This run uses the IHP SG13G2 PDK with a modified .lib file. The gates' delay, capacitance and power values were changed, so the results differ from those of the original IHP SG13G2. The other PDK files (.lef, .gds, wire RC) are unchanged.

## config.mk

```make
export PLATFORM = ihp-sg13g2
export DESIGN_NAME = lamp_timer_ctrl
export DESIGN_NICKNAME = d
export VERILOG_FILES = /design/src/rtl/lamp_ctrl_pkg.sv /design/src/rtl/lamp_sw_edge.sv /design/src/rtl/lamp_timer_ctrl.sv
export SDC_FILE = /design/constraint.sdc
export NUM_CORES = 1
export LEC_CHECK = 0
export BUFFER_PORTS_ARGS = -buffer_cell sg13g2_buf_1
export CAP_MARGIN = 20
export CORE_MARGIN = 20
export CORE_UTILIZATION = 40
export DETAILED_ROUTE_END_ITERATION = 6
export GPL_TIMING_DRIVEN = 0
export LIB_FILES = /design/modified/sg13g2_stdcell_typ_1p20V_25C.lib
export PLACE_DENSITY = 0.65
export SLEW_MARGIN = 20
export SYNTH_ARGS = -nofsm -noshare
export SYNTH_HDL_FRONTEND = slang
export SYNTH_SLANG_ARGS = --single-unit
```

## constraint.sdc

```tcl
create_clock -name clk -period 0.8 [get_ports clk]
set_input_delay 0.04 -clock clk [delete_from_list [all_inputs] [get_ports clk]]
set_output_delay 0.04 -clock clk [all_outputs]
set_load 0.02 [all_outputs]
```

## src/rtl/lamp_ctrl_pkg.sv

```systemverilog
`default_nettype none
// ============================================================================
//  Module   : lamp_ctrl_pkg
//  Purpose  : Shared definitions for the staircase-lamp timer controller.
//             Holds the lamp state encoding reported on lamp_state.
//  Contents : lamp_state_t  IDLE = 2'b00, ON = 2'b01, WARN = 2'b10
//  Revision : 1.0  initial release
// ============================================================================
package lamp_ctrl_pkg;

    // Encoding is externally visible on lamp_state, so it is pinned explicitly.
    typedef enum logic [1:0] {
        IDLE = 2'b00,
        ON   = 2'b01,
        WARN = 2'b10
    } lamp_state_t;

endpackage : lamp_ctrl_pkg
`default_nettype wire

```

## src/rtl/lamp_sw_edge.sv

```systemverilog
`default_nettype none
// ============================================================================
//  Module   : lamp_sw_edge
//  Purpose  : Per-bit two-flop synchronizer followed by a rising-edge detector
//             for the raw wall-switch levels.
//  Ports    : clk      in   system clock, rising edge
//             rst      in   asynchronous reset, active-high
//             s        in   [N_SW] raw switch levels (asynchronous to clk)
//             sw_edge  out  [N_SW] one-cycle pulse per synchronized rising edge
//  Revision : 1.0  initial release
// ============================================================================
module lamp_sw_edge
    import lamp_ctrl_pkg::*;
#(
    parameter int N_SW = 3
) (
    input  logic            clk,
    input  logic            rst,
    input  logic [N_SW-1:0] s,
    output logic [N_SW-1:0] sw_edge
);

    logic [N_SW-1:0] r_sync1;
    logic [N_SW-1:0] r_sync2;
    logic [N_SW-1:0] r_prev;

    always_ff @(posedge clk or posedge rst) begin
        if (rst) begin
            r_sync1 <= '0;
            r_sync2 <= '0;
            r_prev  <= '0;
        end else begin
            r_sync1 <= s;
            r_sync2 <= r_sync1;
            r_prev  <= r_sync2;
        end
    end

    // r_prev clears in reset, so a switch already high when reset is released
    // produces exactly one edge once it has crossed the synchronizer.
    assign sw_edge = r_sync2 & ~r_prev;

endmodule : lamp_sw_edge
`default_nettype wire

```

## src/rtl/lamp_timer_ctrl.sv

```systemverilog
`default_nettype none
// ============================================================================
//  Module   : lamp_timer_ctrl
//  Purpose  : Timed staircase-lamp controller. A rising edge on any wall
//             switch lights the lamp and (re)starts a shared on-timer. The
//             last WARN_CYCLES of the lit period are a warning phase, after
//             which the lamp turns off by itself.
//  Ports    : clk         in   system clock, rising edge
//             rst         in   asynchronous reset, active-high
//             S           in   [N_SW] raw switch levels (asynchronous)
//             F           out  lamp drive
//             lamp_state  out  [2] 00 IDLE, 01 ON, 10 WARN
//             remaining   out  [$clog2(ON_CYCLES)] current timer value
//             sw_edge     out  [N_SW] per-switch rising-edge pulse (debug)
//  Config   : LAMP_WARN_BLINK_EN  defined   -> F blinks during WARN
//                                 undefined -> F held high during WARN, no
//                                              blink counter built
//  Revision : 1.0  initial release
// ============================================================================
module lamp_timer_ctrl #(
    parameter int N_SW        = 3,
    parameter int ON_CYCLES   = 300,
    parameter int WARN_CYCLES = 50,
    parameter int BLINK_HALF  = 5
) (
    input  logic                         clk,
    input  logic                         rst,
    input  logic [N_SW-1:0]              S,
    output logic                         F,
    output logic [1:0]                   lamp_state,
    output logic [$clog2(ON_CYCLES)-1:0] remaining,
    output logic [N_SW-1:0]              sw_edge
);

    import lamp_ctrl_pkg::*;

    localparam int W = $clog2(ON_CYCLES);

    localparam logic [W-1:0] c_RELOAD  = W'(ON_CYCLES - 1);
    localparam logic [W-1:0] c_WARN_AT = W'(WARN_CYCLES);

    lamp_state_t     r_state;
    logic [W-1:0]    r_timer;
    logic            r_f;

    logic [N_SW-1:0] w_sw_edge;
    logic            w_trig;
    logic            w_warn_f;   // lamp level for the next WARN cycle

    // ------------------------------------------------------------------
    // Input path
    // ------------------------------------------------------------------
    lamp_sw_edge #(
        .N_SW    (N_SW)
    ) u_sw_edge (
        .clk     (clk),
        .rst     (rst),
        .s       (S),
        .sw_edge (w_sw_edge)
    );

    // Any number of simultaneous edges collapses into a single trigger.
    assign w_trig = |w_sw_edge;

    // ------------------------------------------------------------------
    // WARN blink phase
    // ------------------------------------------------------------------
`ifdef LAMP_WARN_BLINK_EN
    localparam int BW = $clog2(2 * BLINK_HALF);

    localparam logic [BW-1:0] c_BLINK_LAST = BW'(2 * BLINK_HALF - 1);
    localparam logic [BW-1:0] c_BLINK_HALF = BW'(BLINK_HALF);

    logic [BW-1:0] r_blink;
    logic [BW-1:0] w_blink_nxt;

    assign w_blink_nxt = (r_blink == c_BLINK_LAST) ? '0 : r_blink + 1'b1;

    // Lit for the first BLINK_HALF counts of each period, dark for the rest.
    assign w_warn_f = (w_blink_nxt < c_BLINK_HALF);

    // Advances only on a WARN cycle that stays in WARN; every other cycle
    // forces it to 0, which also clears it ahead of each WARN entry.
    always_ff @(posedge clk or posedge rst) begin
        if (rst) begin
            r_blink <= '0;
        end else if ((r_state == WARN) && !w_trig && (r_timer != '0)) begin
            r_blink <= w_blink_nxt;
        end else begin
            r_blink <= '0;
        end
    end
`else
    // Solid lamp throughout WARN; BLINK_HALF is at least 1, so this is high.
    assign w_warn_f = (BLINK_HALF > 0);
`endif

    // ------------------------------------------------------------------
    // Lamp FSM and on-timer
    // ------------------------------------------------------------------
    // F is registered alongside the state so the lamp pin is glitch-free.
    // A trigger is checked before any state-specific behaviour, so it wins
    // over expiry and the lamp never goes dark on a coincident switch edge.
    always_ff @(posedge clk or posedge rst) begin
        if (rst) begin
            r_state <= IDLE;
            r_timer <= '0;
            r_f     <= 1'b0;
        end else if (w_trig) begin
            r_state <= ON;
            r_timer <= c_RELOAD;
            r_f     <= 1'b1;
        end else begin
            case (r_state)
                ON: begin
                    r_timer <= r_timer - 1'b1;
                    r_f     <= 1'b1;
                    // Leaving WARN_CYCLES means WARN_CYCLES-1 .. 0 remain.
                    if (r_timer == c_WARN_AT) begin
                        r_state <= WARN;
                    end
                end
                WARN: begin
                    if (r_timer == '0) begin
                        r_state <= IDLE;
                        r_f     <= 1'b0;
                    end else begin
                        r_timer <= r_timer - 1'b1;
                        r_f     <= w_warn_f;
                    end
                end
                default: begin
                    // IDLE, plus recovery from the unused encoding.
                    r_state <= IDLE;
                    r_timer <= '0;
                    r_f     <= 1'b0;
                end
            endcase
        end
    end

    // ------------------------------------------------------------------
    // Outputs
    // ------------------------------------------------------------------
    assign F          = r_f;
    assign lamp_state = r_state;
    assign remaining  = r_timer;
    assign sw_edge    = w_sw_edge;

endmodule : lamp_timer_ctrl
`default_nettype wire

```

## ihp-sg13g2_excerpts/config.mk

```make
# Some lines of ihp-sg13g2/config.mk
# A value set with ?= is a default, which the design's own settings replace.
export DONT_USE_CELLS += \
sg13g2_lgcp_1 \
sg13g2_sighold \
sg13g2_slgcp_1 \
sg13g2_dfrbp_2
export MIN_ROUTING_LAYER    ?= Metal2
export MAX_ROUTING_LAYER    ?= Metal5
```

## ihp-sg13g2_excerpts/tech.lef

```lef
# Some lines of ihp-sg13g2/lef/sg13g2_tech.lef
LAYER Metal2
  TYPE ROUTING ;
  DIRECTION VERTICAL ;
  PITCH 0.48 ;
  WIDTH 0.20 ;
END Metal2
LAYER Metal3
  TYPE ROUTING ;
  DIRECTION HORIZONTAL ;
  PITCH 0.42 ;
  WIDTH 0.20 ;
END Metal3
LAYER Metal4
  TYPE ROUTING ;
  DIRECTION VERTICAL ;
  PITCH 0.48 ;
  WIDTH 0.20 ;
END Metal4
LAYER Metal5
  TYPE ROUTING ;
  DIRECTION HORIZONTAL ;
  PITCH 0.42 ;
  WIDTH 0.20 ;
END Metal5
# Some lines of ihp-sg13g2/lef/sg13g2_stdcell.lef
SITE CoreSite
  CLASS CORE ;
  SIZE 0.48 BY 3.78 ;
END CoreSite
```

## ihp-sg13g2_excerpts/setRC.tcl

```tcl
# Some lines of ihp-sg13g2/setRC.tcl
# kohm/um and pF/um, for estimates until the routed wires are extracted.
set_layer_rc -layer Metal2 -resistance 2.53519E-03 -capacitance 1.69121E-04
set_layer_rc -layer Metal3 -resistance 1.54329E-03 -capacitance 1.82832E-04
set_layer_rc -layer Metal4 -resistance 6.31424E-04 -capacitance 1.66454E-04
set_layer_rc -layer Metal5 -resistance 6.84051E-04 -capacitance 8.57431E-05
set_wire_rc -signal -resistance 2.07259E-03 -capacitance 1.73072E-04
set_wire_rc -clock -resistance 2.48603E-03 -capacitance 1.44812E-04
```

## ihp-sg13g2_excerpts/modified/cells.lib

```liberty
/* Modified .lib (not the original IHP SG13G2 values) */
/* Excerpt of the modified library that the flow read. Cells: for some kinds of gate, the type with
   the most instances after synthesis (run 1). It also covers part of the worst setup path after
   synthesis (run 1). Delay tables are given for some arcs of that path, cut to the rows and columns
   near its slews and loads. The other tables are samples, cut to their first index points.
   Everything else is left out. */
/* /design/modified/sg13g2_stdcell_typ_1p20V_25C.lib (modified) */
library (sg13g2_stdcell_typ_1p20V_25C) {
  delay_model : table_lookup;
  capacitive_load_unit (1,pf);
  leakage_power_unit : "1pW";
  time_unit : "1ns";
  voltage_unit : "1V";
  input_threshold_pct_fall : 50;
  input_threshold_pct_rise : 50;
  nom_voltage : 1.2;
  output_threshold_pct_fall : 50;
  output_threshold_pct_rise : 50;
  slew_lower_threshold_pct_fall : 20;
  slew_lower_threshold_pct_rise : 20;
  slew_upper_threshold_pct_fall : 80;
  slew_upper_threshold_pct_rise : 80;
  power_lut_template (POWER_7x7ds1) {
    variable_1 : input_transition_time;
    variable_2 : total_output_net_capacitance;
  }
  lu_table_template (TIMING_DELAY_7x7ds1) {
    variable_1 : input_net_transition;
    variable_2 : total_output_net_capacitance;
  }
  power_lut_template (passive_POWER_7x1ds1) {
    variable_1 : input_transition_time;
  }
  cell (sg13g2_a21oi_1) {
    area : 9.072;
    cell_leakage_power : 161.413;
    pin (Y) {
      direction : "output";
      function : "!((A1*A2)+B1)";
      timing () {
        related_pin : "A1";
        timing_sense : negative_unate;
        timing_type : combinational;
        cell_rise (TIMING_DELAY_7x7ds1) {
          index_1 ("0.0186, 0.0966, 0.174");
          index_2 ("0.001, 0.0234");
          values ( \
            "0.0328371, 0.125092", \
            "0.0508535, 0.147813", \
            "0.0607156, 0.166916" \
          );
        }
      }
    }
    pin (A1) {
      direction : "input";
      capacitance : 0.00265225;
    }
    pin (A2) {
      direction : "input";
      capacitance : 0.00268355;
    }
    pin (B1) {
      direction : "input";
      capacitance : 0.0025329;
    }
  }
  cell (sg13g2_and3_1) {
    area : 12.7008;
    cell_leakage_power : 192.127;
    pin (X) {
      direction : "output";
      function : "(A*B*C)";
      timing () {
        related_pin : "A";
        timing_sense : positive_unate;
        timing_type : combinational;
        cell_rise (TIMING_DELAY_7x7ds1) {
          index_1 ("0.0186, 0.0966");
          index_2 ("0.001, 0.0234, 0.039");
          values ( \
            "0.0584353, 0.10758, 0.136156", \
            "0.079105, 0.128582, 0.157345" \
          );
        }
      }
    }
    pin (A) {
      direction : "input";
      capacitance : 0.00197786;
    }
    pin (B) {
      direction : "input";
      capacitance : 0.00196124;
    }
    pin (C) {
      direction : "input";
      capacitance : 0.00196753;
    }
  }
  cell (sg13g2_buf_2) {
    area : 9.072;
    cell_leakage_power : 254.163;
    pin (X) {
      direction : "output";
      function : "A";
      timing () {
        related_pin : "A";
        timing_sense : positive_unate;
        timing_type : combinational;
        cell_rise (TIMING_DELAY_7x7ds1) {
          index_1 ("0.0186, 0.0966, 0.174");
          index_2 ("0.001, 0.0468, 0.078");
          values ( \
            "0.0330803, 0.0744592, 0.100281", \
            "0.05517, 0.0971866, 0.12298", \
            "0.0694625, 0.112353, 0.138186" \
          );
        }
      }
    }
    pin (A) {
      direction : "input";
      capacitance : 0.00243591;
    }
  }
  cell (sg13g2_dfrbpq_1) {
    area : 48.9888;
    cell_leakage_power : 1153.77;
    pin (Q) {
      direction : "output";
      function : "IQ";
      timing () {
        related_pin : "CLK";
        timing_sense : non_unate;
        timing_type : rising_edge;
        cell_fall (TIMING_DELAY_7x7ds1) {
          index_1 ("0.0186, 0.0966");
          index_2 ("0.001, 0.0234, 0.039");
          values ( \
            "0.132685, 0.179841, 0.209609", \
            "0.165029, 0.212294, 0.242179" \
          );
        }
      }
    }
    pin (CLK) {
      direction : "input";
      capacitance : 0.00271429;
      internal_power () {
        rise_power (passive_POWER_7x1ds1) {
          index_1 ("0.0186, 0.0966");
          values ( \
            "0.0176749, 0.0170568" \
          );
        }
      }
    }
    pin (D) {
      direction : "input";
      capacitance : 0.00139123;
    }
    pin (RESET_B) {
      direction : "input";
      capacitance : 0.00498493;
    }
    ff (IQ,IQN) {
      clear : "RESET_B'";
      clocked_on : "CLK";
      next_state : "D";
    }
  }
  cell (sg13g2_inv_1) {
    area : 5.4432;
    cell_leakage_power : 132.307;
    pin (Y) {
      direction : "output";
      function : "!(A)";
      timing () {
        related_pin : "A";
        timing_sense : negative_unate;
        timing_type : combinational;
        cell_rise (TIMING_DELAY_7x7ds1) {
          index_1 ("0.0186, 0.0966");
          index_2 ("0.001, 0.0234, 0.039");
          values ( \
            "0.0193308, 0.0798031, 0.120449", \
            "0.0374434, 0.119736, 0.162001" \
          );
        }
      }
    }
    pin (A) {
      direction : "input";
      capacitance : 0.00306817;
    }
  }
  cell (sg13g2_nand3_1) {
    area : 9.072;
    cell_leakage_power : 122.059;
    pin (Y) {
      direction : "output";
      function : "!(A*B*C)";
      timing () {
        related_pin : "B";
        timing_sense : negative_unate;
        timing_type : combinational;
        cell_fall (TIMING_DELAY_7x7ds1) {
          index_1 ("0.0186, 0.0966");
          index_2 ("0.001, 0.0234");
          values ( \
            "0.0522485, 0.18487", \
            "0.0777149, 0.218604" \
          );
        }
      }
      timing () {
        related_pin : "C";
        timing_sense : negative_unate;
        timing_type : combinational;
        cell_rise (TIMING_DELAY_7x7ds1) {
          index_1 ("0.174, 0.3294");
          index_2 ("0.001, 0.0234");
          values ( \
            "0.0776941, 0.171694", \
            "0.100603, 0.226963" \
          );
        }
      }
      internal_power () {
        related_pin : "C";
        rise_power (POWER_7x7ds1) {
          index_1 ("0.0186, 0.0966");
          index_2 ("0.001, 0.0234, 0.039");
          values ( \
            "0.00195583, 0.00196574, 0.0019328", \
            "0.00177927, 0.00187701, 0.00187219" \
          );
        }
      }
    }
    pin (A) {
      direction : "input";
      capacitance : 0.00293737;
    }
    pin (B) {
      direction : "input";
      capacitance : 0.00306968;
    }
    pin (C) {
      direction : "input";
      capacitance : 0.00303875;
    }
  }
  cell (sg13g2_nor2b_1) {
    area : 9.072;
    cell_leakage_power : 190.177;
    pin (Y) {
      direction : "output";
      function : "!(A+!B_N)";
    }
    pin (A) {
      direction : "input";
      capacitance : 0.00248496;
    }
    pin (B_N) {
      direction : "input";
      capacitance : 0.00192604;
    }
  }
  cell (sg13g2_nor4_2) {
    area : 21.7728;
    pin (Y) {
      direction : "output";
      function : "!(A+B+C+D)";
      timing () {
        related_pin : "A";
        timing_sense : negative_unate;
        timing_type : combinational;
        cell_rise (TIMING_DELAY_7x7ds1) {
          index_1 ("0.0966, 0.174");
          index_2 ("0.001, 0.0468");
          values ( \
            "0.127094, 0.383272", \
            "0.142582, 0.401438" \
          );
        }
      }
    }
    pin (A) {
      direction : "input";
      capacitance : 0.00489505;
    }
    pin (B) {
      direction : "input";
      capacitance : 0.00485959;
    }
    pin (C) {
      direction : "input";
      capacitance : 0.00482125;
    }
    pin (D) {
      direction : "input";
      capacitance : 0.00470387;
    }
  }
  cell (sg13g2_o21ai_1) {
    area : 9.072;
    cell_leakage_power : 260.878;
    pin (Y) {
      direction : "output";
      function : "!((A1+A2)*B1)";
      timing () {
        related_pin : "A1";
        timing_sense : negative_unate;
        timing_type : combinational;
        cell_rise (TIMING_DELAY_7x7ds1) {
          index_1 ("0.0186, 0.0966");
          index_2 ("0.001, 0.0234, 0.039");
          values ( \
            "0.0588205, 0.196792, 0.291266", \
            "0.0839065, 0.225308, 0.320031" \
          );
        }
      }
      internal_power () {
        related_pin : "B1";
        rise_power (POWER_7x7ds1) {
          index_1 ("0.0186, 0.0966");
          index_2 ("0.001, 0.0234");
          values ( \
            "0.00210589, 0.0027445", \
            "0.00191518, 0.002451" \
          );
        }
      }
    }
    pin (A1) {
      direction : "input";
      capacitance : 0.00360756;
    }
    pin (A2) {
      direction : "input";
      capacitance : 0.00357444;
    }
    pin (B1) {
      direction : "input";
      capacitance : 0.0034343;
    }
  }
  cell (sg13g2_or3_1) {
    area : 12.7008;
    cell_leakage_power : 323.096;
    pin (X) {
      direction : "output";
      function : "(A+B+C)";
      timing () {
        related_pin : "A";
        timing_sense : positive_unate;
        timing_type : combinational;
        cell_rise (TIMING_DELAY_7x7ds1) {
          index_1 ("0.0186, 0.0966");
          index_2 ("0.001, 0.0234, 0.039");
          values ( \
            "0.0380883, 0.0779962, 0.103785", \
            "0.0622108, 0.102351, 0.128117" \
          );
        }
      }
    }
    pin (A) {
      direction : "input";
      capacitance : 0.00194567;
    }
    pin (B) {
      direction : "input";
      capacitance : 0.00189572;
    }
    pin (C) {
      direction : "input";
      capacitance : 0.00180231;
    }
  }
  cell (sg13g2_xnor2_1) {
    area : 14.5152;
    cell_leakage_power : 344.738;
    pin (Y) {
      direction : "output";
      function : "!(A^B)";
      timing () {
        related_pin : "A";
        timing_sense : non_unate;
        timing_type : combinational;
        cell_rise (TIMING_DELAY_7x7ds1) {
          index_1 ("0.0186, 0.0966, 0.174");
          index_2 ("0.001, 0.0234");
          values ( \
            "0.0440608, 0.150996", \
            "0.0663696, 0.177052", \
            "0.0802282, 0.199557" \
          );
        }
      }
    }
    pin (A) {
      direction : "input";
      capacitance : 0.00528448;
    }
    pin (B) {
      direction : "input";
      capacitance : 0.00478301;
    }
  }
}
```

Results with the modified .lib:
Word-level counts from Yosys, hierarchy flattened
Cells that the tools add are included.
- input port bits: 5
- bits in writable memories: 0
- register bits after elaboration: 21
- memories kept: 0
- logic and storage cells: 28
- bits in latches: 0
- ROM bits: 0
- $lt $le $gt $ge: 0
- $add $sub $neg: 1
- bitwise gates (word level): 2
- multiply operators: 0
- multiplexer cells: 10
- shift operators: 0
- divide/modulo/power cells: 0
- reductions and logical operators: 3
- equal/unequal tests: 6
- operators with widths (cell ; number):
    9-bit two-way mux ; 2
    9-bit one-hot mux with 2 select lines ; 1
    9-bit by 6-bit equality test with 1-bit output (second input constant) ; 1
    9-bit logical NOT ; 1
    3-bit inequality test (second input constant) ; 3
    9-bit by 1-bit subtractor with 9-bit output (second input constant) ; 1
    2-bit two-way mux ; 3
    2-bit one-hot mux with 2 select lines ; 1
    3-bit AND ; 1
    3-bit inverter ; 1
    3-bit OR reduction ; 1
    2-bit by 1-bit equality test with 1-bit output (second input constant) ; 1
    2-bit equality test (second input constant) ; 1
    1-bit two-way mux ; 2
    1-bit one-hot mux with 2 select lines ; 1
    2-bit AND reduction ; 1

Logic depth before layout (Yosys ltp)
Gate-level depths: netlist (run 1).
- depth in word-level cells: 5
- depth in mapped cells: 5
- depth with buffers taken out: 4

Cells and area by module
Synthesis (run 1) repeated with hierarchy kept, for this count alone.
- cell total of the unflattened synthesis: 86
- area total of the unflattened synthesis: 1700.1 µm²
- modules (own cells, without submodules) (module ; times used ; seq. area each (µm²) ; cells an instance ; area each (µm²)):
    lamp_timer_ctrl ; 1 ; 587.9 ; 73 ; 1215.6
    lamp_sw_edge ; 1 ; 440.9 ; 13 ; 484.4

Worst setup path after synthesis (run 1)
OpenSTA, ideal clock, no wires.
- path kind: register to register
- from: reg r_timer[0], in the netlist remaining[0]
- to: reg r_timer[1], in the netlist remaining[1]
- library setup time: 0.108 ns
- cell stages (with the launch flop): 5
- arrival time: 0.764 ns
- slack: -0.072 ns
- period minus slack after synthesis: 0.872 ns
- path buffers: 0
- cell sequence: dfrbpq_1 -> nor4_2 -> nand4_1 -> nand3_1 -> nand3_1
- cells in the longest elaborated chain, start to end: 4
- elaborated cells between the ends (all ways): 6
- ends and longest elaborated chain (item ; RTL line ; text):
    start, declared ; lamp_timer_ctrl.sv:43 ; logic [W-1:0] r_timer;
    start signal, assigned ; lamp_timer_ctrl.sv:111 ; r_timer <= c_RELOAD;
    start signal, assigned ; lamp_timer_ctrl.sv:116 ; r_timer <= r_timer - 1'b1;
    start signal, assigned ; lamp_timer_ctrl.sv:128 ; r_timer <= r_timer - 1'b1;
    9-bit by 1-bit subtractor with 9-bit output ; lamp_timer_ctrl.sv:116, lamp_timer_ctrl.sv:128 ;
    9-bit two-way mux ; lamp_timer_ctrl.sv:124 ; if (r_timer == '0) begin
    9-bit one-hot mux with 2 select lines ; lamp_timer_ctrl.sv:114 ; case (r_state)
    9-bit two-way mux ; lamp_timer_ctrl.sv:109 ; end else if (w_trig) begin
Several ways; a longest one is shown, not always the timed one. The select of a mux whose other input is x is not followed.
A chain may end at the register's enable or synchronous reset.

Final worst setup path (run 1)
- from: reg r_timer[1], in the netlist remaining[1]
- to: reg r_timer[1], in the netlist remaining[1]
The elaborated chain is that of the path after synthesis.

The excerpt's cells in the synthesized netlist (run 1)
- cells by type (cell type ; number ; total area (µm²)):
    dfrbpq_1 ; 21 ; 1028.8
    nand3_1 ; 8 ; 72.6
    o21ai_1 ; 7 ; 63.5
    nor2b_1 ; 5 ; 45.4
    a21oi_1 ; 3 ; 27.2
    xnor2_1 ; 2 ; 29.0
    and3_1 ; 2 ; 25.4
    or3_1 ; 2 ; 25.4
    inv_1 ; 2 ; 10.9
    nor4_2 ; 1 ; 21.8
    buf_2 ; 1 ; 9.1
    other types (13) ; 25 ; 246.8
    total ; 79 ; 1605.7

Slew, load and delay along the worst setup path after synthesis (run 1)
OpenSTA, ideal clock, no wires.
- path kind: register to register
- clock arrival at the launching flip-flop: 0.0000 ns
- arcs (cell type ; pins ; edges ; input slew (ns) ; load capacitance (pF) ; cell delay (ns)):
    dfrbpq_1 ; CLK -> Q ; rise -> fall ; 0.0000 ; 0.0381 ; 0.2002
    nor4_2 ; A -> Y ; fall -> rise ; 0.1054 ; 0.0123 ; 0.1921
    nand4_1 ; B -> Y ; rise -> fall ; 0.1572 ; 0.0133 ; 0.2138
    nand3_1 ; C -> Y ; fall -> rise ; 0.1857 ; 0.0032 ; 0.0888
    nand3_1 ; B -> Y ; rise -> fall ; 0.0632 ; 0.0014 ; 0.0693
- arrival time: 0.7642 ns
- data required time: 0.6921 ns
- slack: -0.0720 ns

Results with the modified .lib:
==> impl_summary.md, run 1 <==
Timing
Setup repair after global routing left no endpoint under its margin. The slew of the pin with the lowest slew margin is 188 ps. The max-slew violation total from the final report is 0.

The final-layout worst hold slack is 140 ps. Timing would allow up to 1310 MHz. The ratio of final minimum period to clock period is 0.954. The max-fanout violation count is 0. The headroom to the max-slew limit is 0.925. The setup skew after layout is 1.90 ps. The clock period could shrink to 763 ps. The smallest setup slack after layout is between 30 and 40 ps. The final number of hold-violating endpoints is 0.

Setup violations remaining at the end of the flow were counted as 0.

Pwr
Internal power comes to about 0.0025 W. The power density over the cells is roughly 1400 mW/mm2. The share of total power dissipated in the clock network is 0.151. The power after layout is around 0.0028 W. Of the total power, the share spent switching nets is 0.107. The leakage dissipation is 271 nW. IR analysis of the VDD net gives a maximum drop of 0.0107 V. The combinational cell fraction of total power is 0.040. In this run the power spent charging and discharging nets is between 0.0002 and 0.0003 W. Of the total power, registers draw 0.809.

Layout
The antenna diode count is 0. The fraction of final layout cells with drive strength greater than 1 is 0.162. In the final design database the tool counted 121 nets.

Counting the fill cells in the layout gives 239. Once layout is complete, the utilization of the core stands at 0.511. Relative to the synthesized area, the layout overhead comes to 21.0%.

Floorplanning
The core region is 0.00380 mm2. Pin placement for this block handled 20 I/O pins. The die height is between 100 and 150 um. The initial core utilization is 0.422. The floorplan step defined a die boundary enclosing approximately 0.011 mm2. The flow inserted 0 tap cells. The floorplan row count is 16. The die is around 100 um wide.

Yosys
After synthesis, the cell types taking the most area are sg13g2_dfrbpq_1 64%, sg13g2_nand3_1 4.5%, sg13g2_o21ai_1 4.0%. Counting flops and latches in the post-synthesis netlist gives 21. The combined area of all synthesized cells is 0.00161 mm2.

After synthesis, the largest family of logic cells by area is simple AND/OR/NAND/NOR gates. Dividing the synthesized area by the synthesized cell count gives 20.3 um2. The share of the yosys chip area belonging to registers is 0.641.

The parity-gate share of the synthesized area counting xor and xnor cells is 0.0271. The area share of the largest cell type after synthesis is 0.641. The synthesized netlist net count is 84.

The yosys synthesis warning count is 1. The complex-gate fraction of the synthesized area is 0.0644. The gate count after technology mapping is 79. Among all cell types in the netlist, the one instantiated most often is sg13g2_dfrbpq_1. The post-synthesis mux area share is 0. The commonest cells after synthesis are 21 x sg13g2_dfrbpq_1, 8 x sg13g2_nand3_1, 7 x sg13g2_o21ai_1. The number of library cell types mapped by synthesis is 24. The cell type with the highest aggregate area in the netlist is sg13g2_dfrbpq_1.

The most common flop cell mapped by yosys is sg13g2_dfrbpq_1. Of the total synthesized cell area, the portion taken by AND, OR, NAND and NOR gates is 0.255.

Route
The average wire length per cell after detail routing is 23.8 um. The detailed router used layers up to and including Metal3. Wire segments on Metal4 add up to 0 um in the final route. The wire length after detailed routing is 2790 um.

The routed via count divided by cell count is about 5.7. The first detailed-routing pass took 3 iterations. In the final routing, the length of wire on Metal2 measures 1750 um. The routed length on Metal3 is roughly 1000 um. For this run, design rule violations remaining after detail routing come to 0. In this run, the number of DRC markers left after iteration 0 of detailed routing was 40. The via count of the routed design is ~670.

The post-route antenna net violation count is 0.

Setup path
The worst register-to-register path has a setup slack of 40 ps. The data required time of the worst path is ~810 ps. The number of cells on the worst reg-to-reg path is 6. The kind of cell adding the most delay to the critical path is simple AND/OR/NAND/NOR gates. The maximum single-stage delay on the critical path is 180 ps.

The startpoint identified for the worst register-to-register timing path is remaining[1]. STA puts the critical path data arrival time at roughly 770 ps. The signal on the critical path passes through nor4_2 > buf_2 > nand4_1 > buf_2 > nand3_1 > nand3_1. The sum of buffers and inverters on the critical path is 2. The critical path is of the reg -> reg type. STA classifies the critical path endpoint as a flop. The type of element launching the critical path is a flop. The highest-delay cell along the critical path is sg13g2_dfrbpq_2. The worst-path maximum fanout is 6.

The reg-to-reg endpoint is remaining[1].

GRT
The maximum number of pins on one net before global-route repair is 9. The number of global-route vias before repair is 696. The aggregate global-route resource usage is 0.0396. The initial antenna violation count was 0. The total overflow reported by the global router is 0.

The first global-routing pass estimated 4420 um of wire.

Place
The final RePlAce weighted congestion is 0.473. Detailed placement ended at an HPWL of between 2000 and 2500 um. OpenSTA, run right after detailed placement, puts the worst setup slack at -119 ps.

The quantity of I/O buffers inserted on ports is 19.

Clock network
The root buffer selected by CTS is sg13g2_buf_2. The later-pin clock latency in the skew report is around 110 ps. Clock-pin slew was measured on the worst setup and hold paths at approximately 40 ps. The clock sink count is 21. The worst-case clock buffer depth is 2. TritonCTS built the clock tree.

The H-tree level count is 2. Counting the buffers created by CTS gives 5.

Run
Max-cap violations in this run came to 0.

Run status
The run finished with clean final reports.

Min path
The worst hold path belongs to the class in -> async.
==> logic make-up (layout without fill, tap and decap cells) <==
| family | Yosys count | count (layout) |
|---|---|---|
| XOR/XNOR | 3 | 3 |
| flip-flops | 21 | 21 |
| buffers and inverters | 3 | 41 |
| AND/OR/NAND/NOR | 41 | 41 |
| AO/OA/AOI/OAI | 11 | 11 |
==> what timing repair did <==
action	CTS	global route
hold buffers	3	0
pin swaps	1	3
hold endpoints to repair	3	0
setup endpoints to repair	8	7
gates resized for setup	1	3
setup buffers	1	2
==> state kept, by name, summed over array words and instances (netlist names) <==
register and cells:
u_sw_edge.r_sync2 3, u_sw_edge.r_sync1 3, remaining 9, lamp_state 2, F 1, u_sw_edge.r_prev 3
==> power by group through the flow <==
stage | registers, W | logic, W | clock network [W]
after floorplan | 0.00229 | 0.0000491 | 0
after global placement | 0.00228 | 0.0000888 | 0
after detailed placement | 0.00229 | 0.0000979 | 0
after CTS | 0.00226 | 0.000111 | 0.000437
after global routing | 0.00226 | 0.000123 | 0.000474
final | 0.00227 | 0.000112 | 0.000423
==> area by class of cell <==
type	instances	area, um2	area share
plain buffers	1	9.07	0.00467
clock buffers	5	45.4	0.0233
clock inverters	3	16.3	0.00840
inverters	2	10.9	0.00560
multi-input cells	55	575	0.296
flip-flops and latches	21	1030	0.532
repair buffers	30	252	0.130
==> metrics by stage <==
step	setup TNS (ps)	instance area (um2)	cells
after global routing	0	1940	117
after CTS	-12.6	1920	115
after detailed placement	-721	1790	103
final	0	1940	117
after global placement	-606	1760	98
after floorplan	-14.0	1620	79
==> placed cells by master (no fill, tap or decap), types with 2 or more instances in the layout <==
| cell type | instances |
|---|---|
| sg13g2_nor2b_1 | 5 |
| sg13g2_and3_1 | 2 |
| sg13g2_nand4_1 | 3 |
| sg13g2_nor2_1 | 3 |
| sg13g2_dfrbpq_1 | 18 |
| sg13g2_inv_1 | 5 |
| sg13g2_dfrbpq_2 | 3 |
| sg13g2_nand2_1 | 3 |
| sg13g2_or3_1 | 2 |
| sg13g2_nand2_2 | 2 |
| sg13g2_xnor2_1 | 2 |
| sg13g2_buf_2 | 10 |
| sg13g2_or2_1 | 2 |
| sg13g2_o21ai_1 | 7 |
| sg13g2_a21oi_1 | 3 |
| sg13g2_buf_1 | 23 |
| sg13g2_nand2b_1 | 3 |
| sg13g2_dlygate4sd3_1 | 3 |
| sg13g2_nand3b_1 | 2 |
| sg13g2_nand3_1 | 8 |
| sg13g2_nor3_2 | 2 |
==> how the worst max path moves through the flow <==
stage	startpoint	end	slack (ps)	cells after the start
floorplan	remaining[1]	remaining[3]	-7	4
global placement	remaining[1]	remaining[0]	-110	4
detailed placement	remaining[1]	remaining[0]	-120	4
CTS	remaining[1]	remaining[1]	-10	5
finish	remaining[1]	remaining[1]	40	6
global route	remaining[1]	remaining[1]	1	6
==> routing by layer <==
metal	global-route usage	vias up
Metal1	-	368
Metal2	0.114	303
Metal3	0.0533	0
Metal4	0	0
Metal5	0	-
(Power assumes the default switching activity.)
==> run 2: changes to the inputs <==
--- a/config.mk
+++ b/config.mk
@@ -9,3 +9,2 @@
 export CAP_MARGIN = 20
-export CORE_MARGIN = 20
 export CORE_UTILIZATION = 40
@@ -15,2 +14,3 @@
 export PLACE_DENSITY = 0.65
+export SETUP_SLACK_MARGIN = 0.3
 export SLEW_MARGIN = 20
==> constraint.sdc (replaced) <==
create_clock -name clk -period 0.8 [get_ports clk]
set_input_delay 0 -clock clk [delete_from_list [all_inputs] [get_ports clk]]
set_output_delay 0 -clock clk [all_outputs]
set_load 0.02 [all_outputs]
Results with the modified .lib:
==> run 2 against run 1 <==
- maximum frequency rose by 0.83%
- non-clock buffer count rose by 14
- first-iteration DRC count rose by 13%
- wire length rose by 11%
- die area fell by 9.4%
- sequential power barely moved
- largest cell class unchanged
- global-route usage rose by 0.73 points
- sequential cell count did not move
- setup slack improved by 6.3 ps
==> impl_summary.md, run 2 (synthesis gave the netlist of run 1 again) <==
Run status
The run finished with clean final reports.

Layout
Once layout is complete, the cells apart from fillers number ~130. The library cell used most frequently in the layout, excluding fill and tap cells, is sg13g2_buf_1. The fraction of final layout cells with drive strength greater than 1 is 0.290.

The area growth from synthesis to final layout is 33.9%. The flip-flop count of the largest register, all copies and words added is 9. The post-route core utilization is 0.565.

The total number of nets in the final design is about 140. The top cell types in the final layout, fill and taps aside, are 30 x sg13g2_buf_1, 12 x sg13g2_buf_2, 11 x sg13g2_dfrbpq_1. The number of antenna diodes in the final layout is 0. After routing the design area is 0.00215 mm2.

Pwr
Of the total power, combinational logic draws 0.052. Across the VDD grid, the largest voltage drop is between 0.01 and 0.015 V. Internal power comes to 0.00253 W. The power density over the cells is 1320 mW/mm2. For this design the total switching power over the nets is 0.000307 W. The fraction of power spent switching nets is 0.108. In this run the static leakage power is ~250 nW. The register share of total power is 0.799.

The relative contribution of the clock network to total power is 0.149.

Floorplanning
The die footprint is 0.00967 mm2. Measured along the y axis, the die boundary spans 98.4 um. The initial utilization of the core area, before any placement, comes to 0.422. The total area inside the core boundary comes to 0.00380 mm2. The die span in x is 98.4 um.

Across the placement rows, the number of tap cells is 0. During I/O placement, the number of pins put on the boundary was 20. After floorplanning, the core was divided into 16 placement rows.

Setup path
Data on the critical path arrives at its endpoint at 770 ps. The cell depth of the worst flop-to-flop path is 8. The worst-path maximum fanout is 3. The cell count along the critical path is 8.

In this design, the stage delay of the slowest critical-path cell is 160 ps. The worst setup path is launched from a flop. The sum of buffers and inverters on the critical path is 4. Broken down by cell family, the worst path's largest delay share belongs to buffers and inverters. The highest-delay cell along the critical path is sg13g2_dfrbpq_2. The signal on the critical path passes through nor4_2 > buf_2 > buf_8 > nand2_2 > buf_1 > buf_4 > o21ai_1 > a21oi_1. The data required time of the worst path is 810 ps. By startpoint and endpoint, the worst setup path is classified as reg -> reg.

STA classifies the critical path endpoint as a flop.

Run
Max-cap violations in this run came to 0.

Timing
The max-fanout violation count is 0. The headroom to the max-slew limit is 0.934. The final-layout worst hold slack is 114 ps. For this run, the top clock speed supported by timing is 1320 MHz.

The post-route minimum period is 757 ps. Setup repair after global routing could not meet its margin everywhere. For the pin with the worst max-slew slack, the measured transition is 165 ps. Clock skew on the completed layout was measured at 2.21 ps. Setup violations remaining at the end of the flow were counted as 0.

The max-slew violation total from the final report is 0. The ratio of final minimum period to clock period is 0.946. The final number of hold-violating endpoints is 0.

Route
The post-detailed-route DRC marker count is 0. In the routed layout, each cell is associated on average with a via count of 5.89. The post-route antenna net violation count is 0. The violation count after the first detailed-routing iteration is 45. The via count of the routed design is ~770. The number of detailed-route iterations in the first pass is 4.

Dividing the detail-routed wire length by the instance count gives around 24 um. The routed design has 3090 um of wire.

Clock network
CTS saw 21 sinks. After clock tree synthesis, the clock-pin slew on the worst setup and hold paths is 40 ps. The later pin in the worst-skew pair is clocked with a latency of 110 ps. TritonCTS built the clock tree. The worst-case clock buffer depth is 2. The root buffer selected by CTS is sg13g2_buf_2. The H-tree level count is 2. The total clock buffers created by CTS is 5.

Min path
The class of the tightest hold or removal check is in -> async.

GRT
The number of global-route vias before repair is 775. The maximum number of pins on one net before global-route repair is 9. The total overflow reported by the global router is 0. The initial antenna violation count was 0. In the global route stage, overall resource usage came out at 0.0470. The first global-routing pass estimated 4700 um of wire.

Place
The final RePlAce weighted congestion is around 0.47. The post-placement cell count is about 100. Summing all placed instances gives a cell area of 0.00183 mm2. The detailed-placement wirelength estimate is 2050 um. The quantity of I/O buffers inserted on ports is 19.
-- run 2: changes by cell type in the layout (fill, tap and decap cells not counted), sizes merged --
cell	previous run	this run
buf	33	47
-- run 2: through the flow --
step | worst slack, ps | power, W | TNS [ps]
after floorplan | -6.03 | 0.00235 | -10.4
after global placement | -110 | 0.00239 | -612
after detailed placement | -126 | 0.00239 | -712
after CTS | 97.3 | 0.00283 | 0
after global routing | -7.13 | 0.00290 | -7.13
final | 43.3 | 0.00284 | 0
-- run 2: power by group through the flow --
stage,Combinational (W),Clock (W),Sequential (W)
6_report,0.000148,0.000423,0.00226
3_3_place_gp,0.0000946,0,0.00229
5_1_grt,0.000162,0.000477,0.00226
3_5_place_dp,0.000103,0,0.00229
4_1_cts,0.000137,0.000434,0.00226
2_1_floorplan,0.0000546,0,0.00230
-- run 2: what timing repair did --
action | 4_1_cts | 5_1_grt
setup buffers | 13 | 4
endpoints found under the setup margin | 12 | 12
pin swaps | 14 | 7
hold buffers | 3 | 0
hold endpoints to repair | 3 | 0
resized for setup | 6 | 4
-- run 2: routing by layer --
metal	part of all wire	global-route usage	wire length (um)
Metal2	0.58	0.125	1780
Metal3	0.40	0.0700	1240
Metal4	0.022	0	68
Metal5	0	0	0
-- run 2: final timing paths --
| check | start | to | slack, ps |
|---|---|---|---|
| worst min-delay path | rst | remaining[7] | 110 |
| min in group clk | S[2] | u_sw_edge.r_sync1[2] | 160 |
| worst max register to register | remaining[2] | lamp_state[1] | 40 |
| max in group asynchronous | rst | u_sw_edge.r_sync1[1] | 390 |
| worst min register to register | u_sw_edge.r_sync1[0] | u_sw_edge.r_sync2[0] | 160 |
| worst max-delay path | remaining[2] | lamp_state[1] | 40 |
-- run 2: cell type report --
cell class                 count  area (um2)
clock buffer                   5        45.4
clock inverter                 3        16.3
fill                         208        1650
buffer                         1        9.07
inverter                       2        10.9
timing repair buffer          44         421
sequential                    21        1050
multi-input combinational     55         601
==> run 3: changes to the inputs <==
==> constraint.sdc (replaced) <==
create_clock -name clk -period 0.8 [get_ports clk]
set_input_delay 0.08 -clock clk [delete_from_list [all_inputs] [get_ports clk]]
set_output_delay 0.08 -clock clk [all_outputs]
set_load 0.02 [all_outputs]
Results with the modified .lib:
==> run 3 against run 2 <==
- combinational power is 9% lower
- sequential share of layout area is 2.8 points higher
- core utilization is 3.1 points lower
- worst hold slack worse by 90 ps
- first-iteration DRC count is 16% lower
- sequential cell count stayed put
- clock power is 0.9% higher
- global-route usage is 0.14 points higher
- final cell count is 5.3% lower
- total power is 0.40% lower
- register-to-register slack better by 20 ps
==> impl_summary.md, run 3 (synthesis gave the netlist of run 1 again) <==
Setup path
The critical path in this run is classified as reg -> reg. The data required time of the worst path is about 810 ps. STA classifies the critical path startpoint as a flop.

Of all nets on the critical path, the largest fanout is 3. Data arrives at the worst endpoint at 740 ps. The worst setup path is captured at a flop.

Clock network
Clock-pin slew was measured on the worst setup and hold paths at roughly 40 ps. The H-tree was split into 2 levels. The total of hold buffers inserted after clock tree synthesis is 0. The root buffer selected by CTS is sg13g2_buf_2. TritonCTS built the clock tree. The number of clock buffers added by TritonCTS is 5. The clock sink count is 21. At the later pin of the worst-skew pair, clock insertion delay measures between 100 and 150 ps. The worst-case clock buffer depth is 2.

Layout
The register with the most flip-flops in the layout has 9 of them. The final instance area is 0.00203 mm2. The post-route core utilization is 0.535. At the end of the flow, the number of nets in the layout was 128.

The fraction of final layout cells with drive strength greater than 1 is 0.347. The area growth from synthesis to final layout is 26.7%. The most common cell after layout, fill and taps aside is sg13g2_buf_1. The library cells used most frequently in the layout, excluding fill and tap cells, are 23 x sg13g2_buf_1, 19 x sg13g2_buf_2, 11 x sg13g2_dfrbpq_1. The antenna diode count is 0. The number of inserted filler cells in the final layout is 217.

Floorplanning
The die height is 98.4 um. The initial core utilization is 0.422. The floorplan row count is 16. The die span in x is 98.4 um. Pin placement for this block handled 20 I/O pins. The floorplan step defined a die boundary enclosing 0.00967 mm2. The region available for standard cell placement spans ~0.0038 mm2. The tapcell count is 0.

Timing
Static timing analysis puts the maximum clock frequency at between 1000 and 1500 MHz. The ratio of final minimum period to clock period is 0.918. The max-fanout violation count is 0. The final count of negative-setup-slack endpoints is 0. The max-slew violation total from the final report came to 0. For the pin with the worst max-slew slack, the measured transition is 136 ps. The headroom to the max-slew limit is 0.946. The worst path in the final design needs a cycle of around 730 ps, including I/O delays and setup.

Setup repair after global routing could not meet its margin everywhere. The setup skew after layout is slightly above 2 ps. The final number of hold-violating endpoints is 0.

Route
The violation count after the first detailed-routing iteration is 38. After detailed routing, the number of remaining DRC violations is 0. The detail route stage leaves a number of antenna-violating nets equal to 0. The via count of the routed design is between 700 and 800.

After detailed routing, the total wire length is 3080 um. Using the TritonRoute via totals, the vias-per-cell ratio works out to 6.02. The average wire length per cell after detail routing is 24.9 um. The pre-antenna-repair detailed-routing pass consisted of 4 iterations.

GRT
The initial antenna violation count is 0. Entering global routing, the biggest net connects 9 pins. Global routing finished with a remaining overflow of 0. The number of global-route vias before repair is 733. For this run, the total global-route usage over all layers was measured as 0.0484. The first-pass GRT wire length is 4670 um.

Place
The cell area after placement is 0.00184 mm2. In this run the tool buffered the top-level ports with 19 buffer cells. The final RePlAce weighted congestion is 0.471.

Detailed placement finished with a half-perimeter wire length of between 2000 and 2500 um.

Pwr
In this run the static leakage power is 267 nW. The largest vdd supply drop is 0.00997 V. The design draws 0.00282 W. In this run the power density over the cells is 1390 mW/mm2.

Min path
The class of the tightest hold or removal check is in -> reg.

Run
The total of max-cap violations is 0.

Run status
The flow ran to the end, and the final reports show no timing, DRC or antenna violations.
-- run 3: critical path, stage by stage, from the launching register on --
cell             delay [ps]
sg13g2_dfrbpq_2         160
sg13g2_nor4_2           140
sg13g2_nand4_1          130
sg13g2_buf_2             70
sg13g2_buf_2             40
sg13g2_nand3_1           30
sg13g2_nand3_1           60
-- run 3: layout make-up --
| class | instances | area [um2] | share of cell area |
|---|---|---|---|
| multi-input combinational | 55 | 604 | 0.297 |
| inverter | 2 | 12.7 | 0.00624 |
| clock buffer | 5 | 45.4 | 0.0223 |
| timing repair buffer | 37 | 299 | 0.147 |
| clock inverter | 3 | 16.3 | 0.00803 |
| buffer | 1 | 9.07 | 0.00446 |
| sequential | 21 | 1050 | 0.515 |
-- run 3: worst paths after layout --
kind	from	to	slack, ps	cells after the start
hold reg to reg	u_sw_edge.r_sync1[1]	u_sw_edge.r_sync2[1]	170	0
setup reg to reg	remaining[0]	remaining[3]	70	6
max in group asynchronous	rst	u_sw_edge.r_sync1[1]	350	4
min in group asynchronous	rst	remaining[8]	140	2
setup / recovery	remaining[0]	remaining[3]	70	6
hold / removal	S[0]	u_sw_edge.r_sync1[0]	20	1
-- run 3: power by group --
| part | switching [W] | internal (W) | total, W |
|---|---|---|---|
| Sequential | 0.0000105 | 0.00225 | 0.00226 |
| Clock | 0.000228 | 0.000198 | 0.000427 |
| Combinational | 0.0000690 | 0.0000648 | 0.000134 |
-- run 3: metal layers --
metal	wire length, um	up-vias	part of all wire	GRT usage
Metal1	-	386	-	-
Metal2	1820	334	0.59	0.145
Metal3	1180	26	0.38	0.0600
Metal4	83	0	0.027	0
Metal5	0	-	0	0
-- run 3: through the flow --
stage	instances	setup slack, ps	TNS (ps)	hold WS, ps
global placement	98	-109	-617	138
detailed placement	103	-132	-709	138
CTS	123	86.1	0	18.9
global route	124	-11.1	-14.1	4.61
floorplan	79	-6.03	-10.4	108
finish	124	65.6	0	23.5
-- run 3: what timing repair did --
action | CTS | global route
pin swaps | 12 | 7
setup endpoints to repair | 15 | 18
resized for setup | 10 | 5
setup buffers | 12 | 1
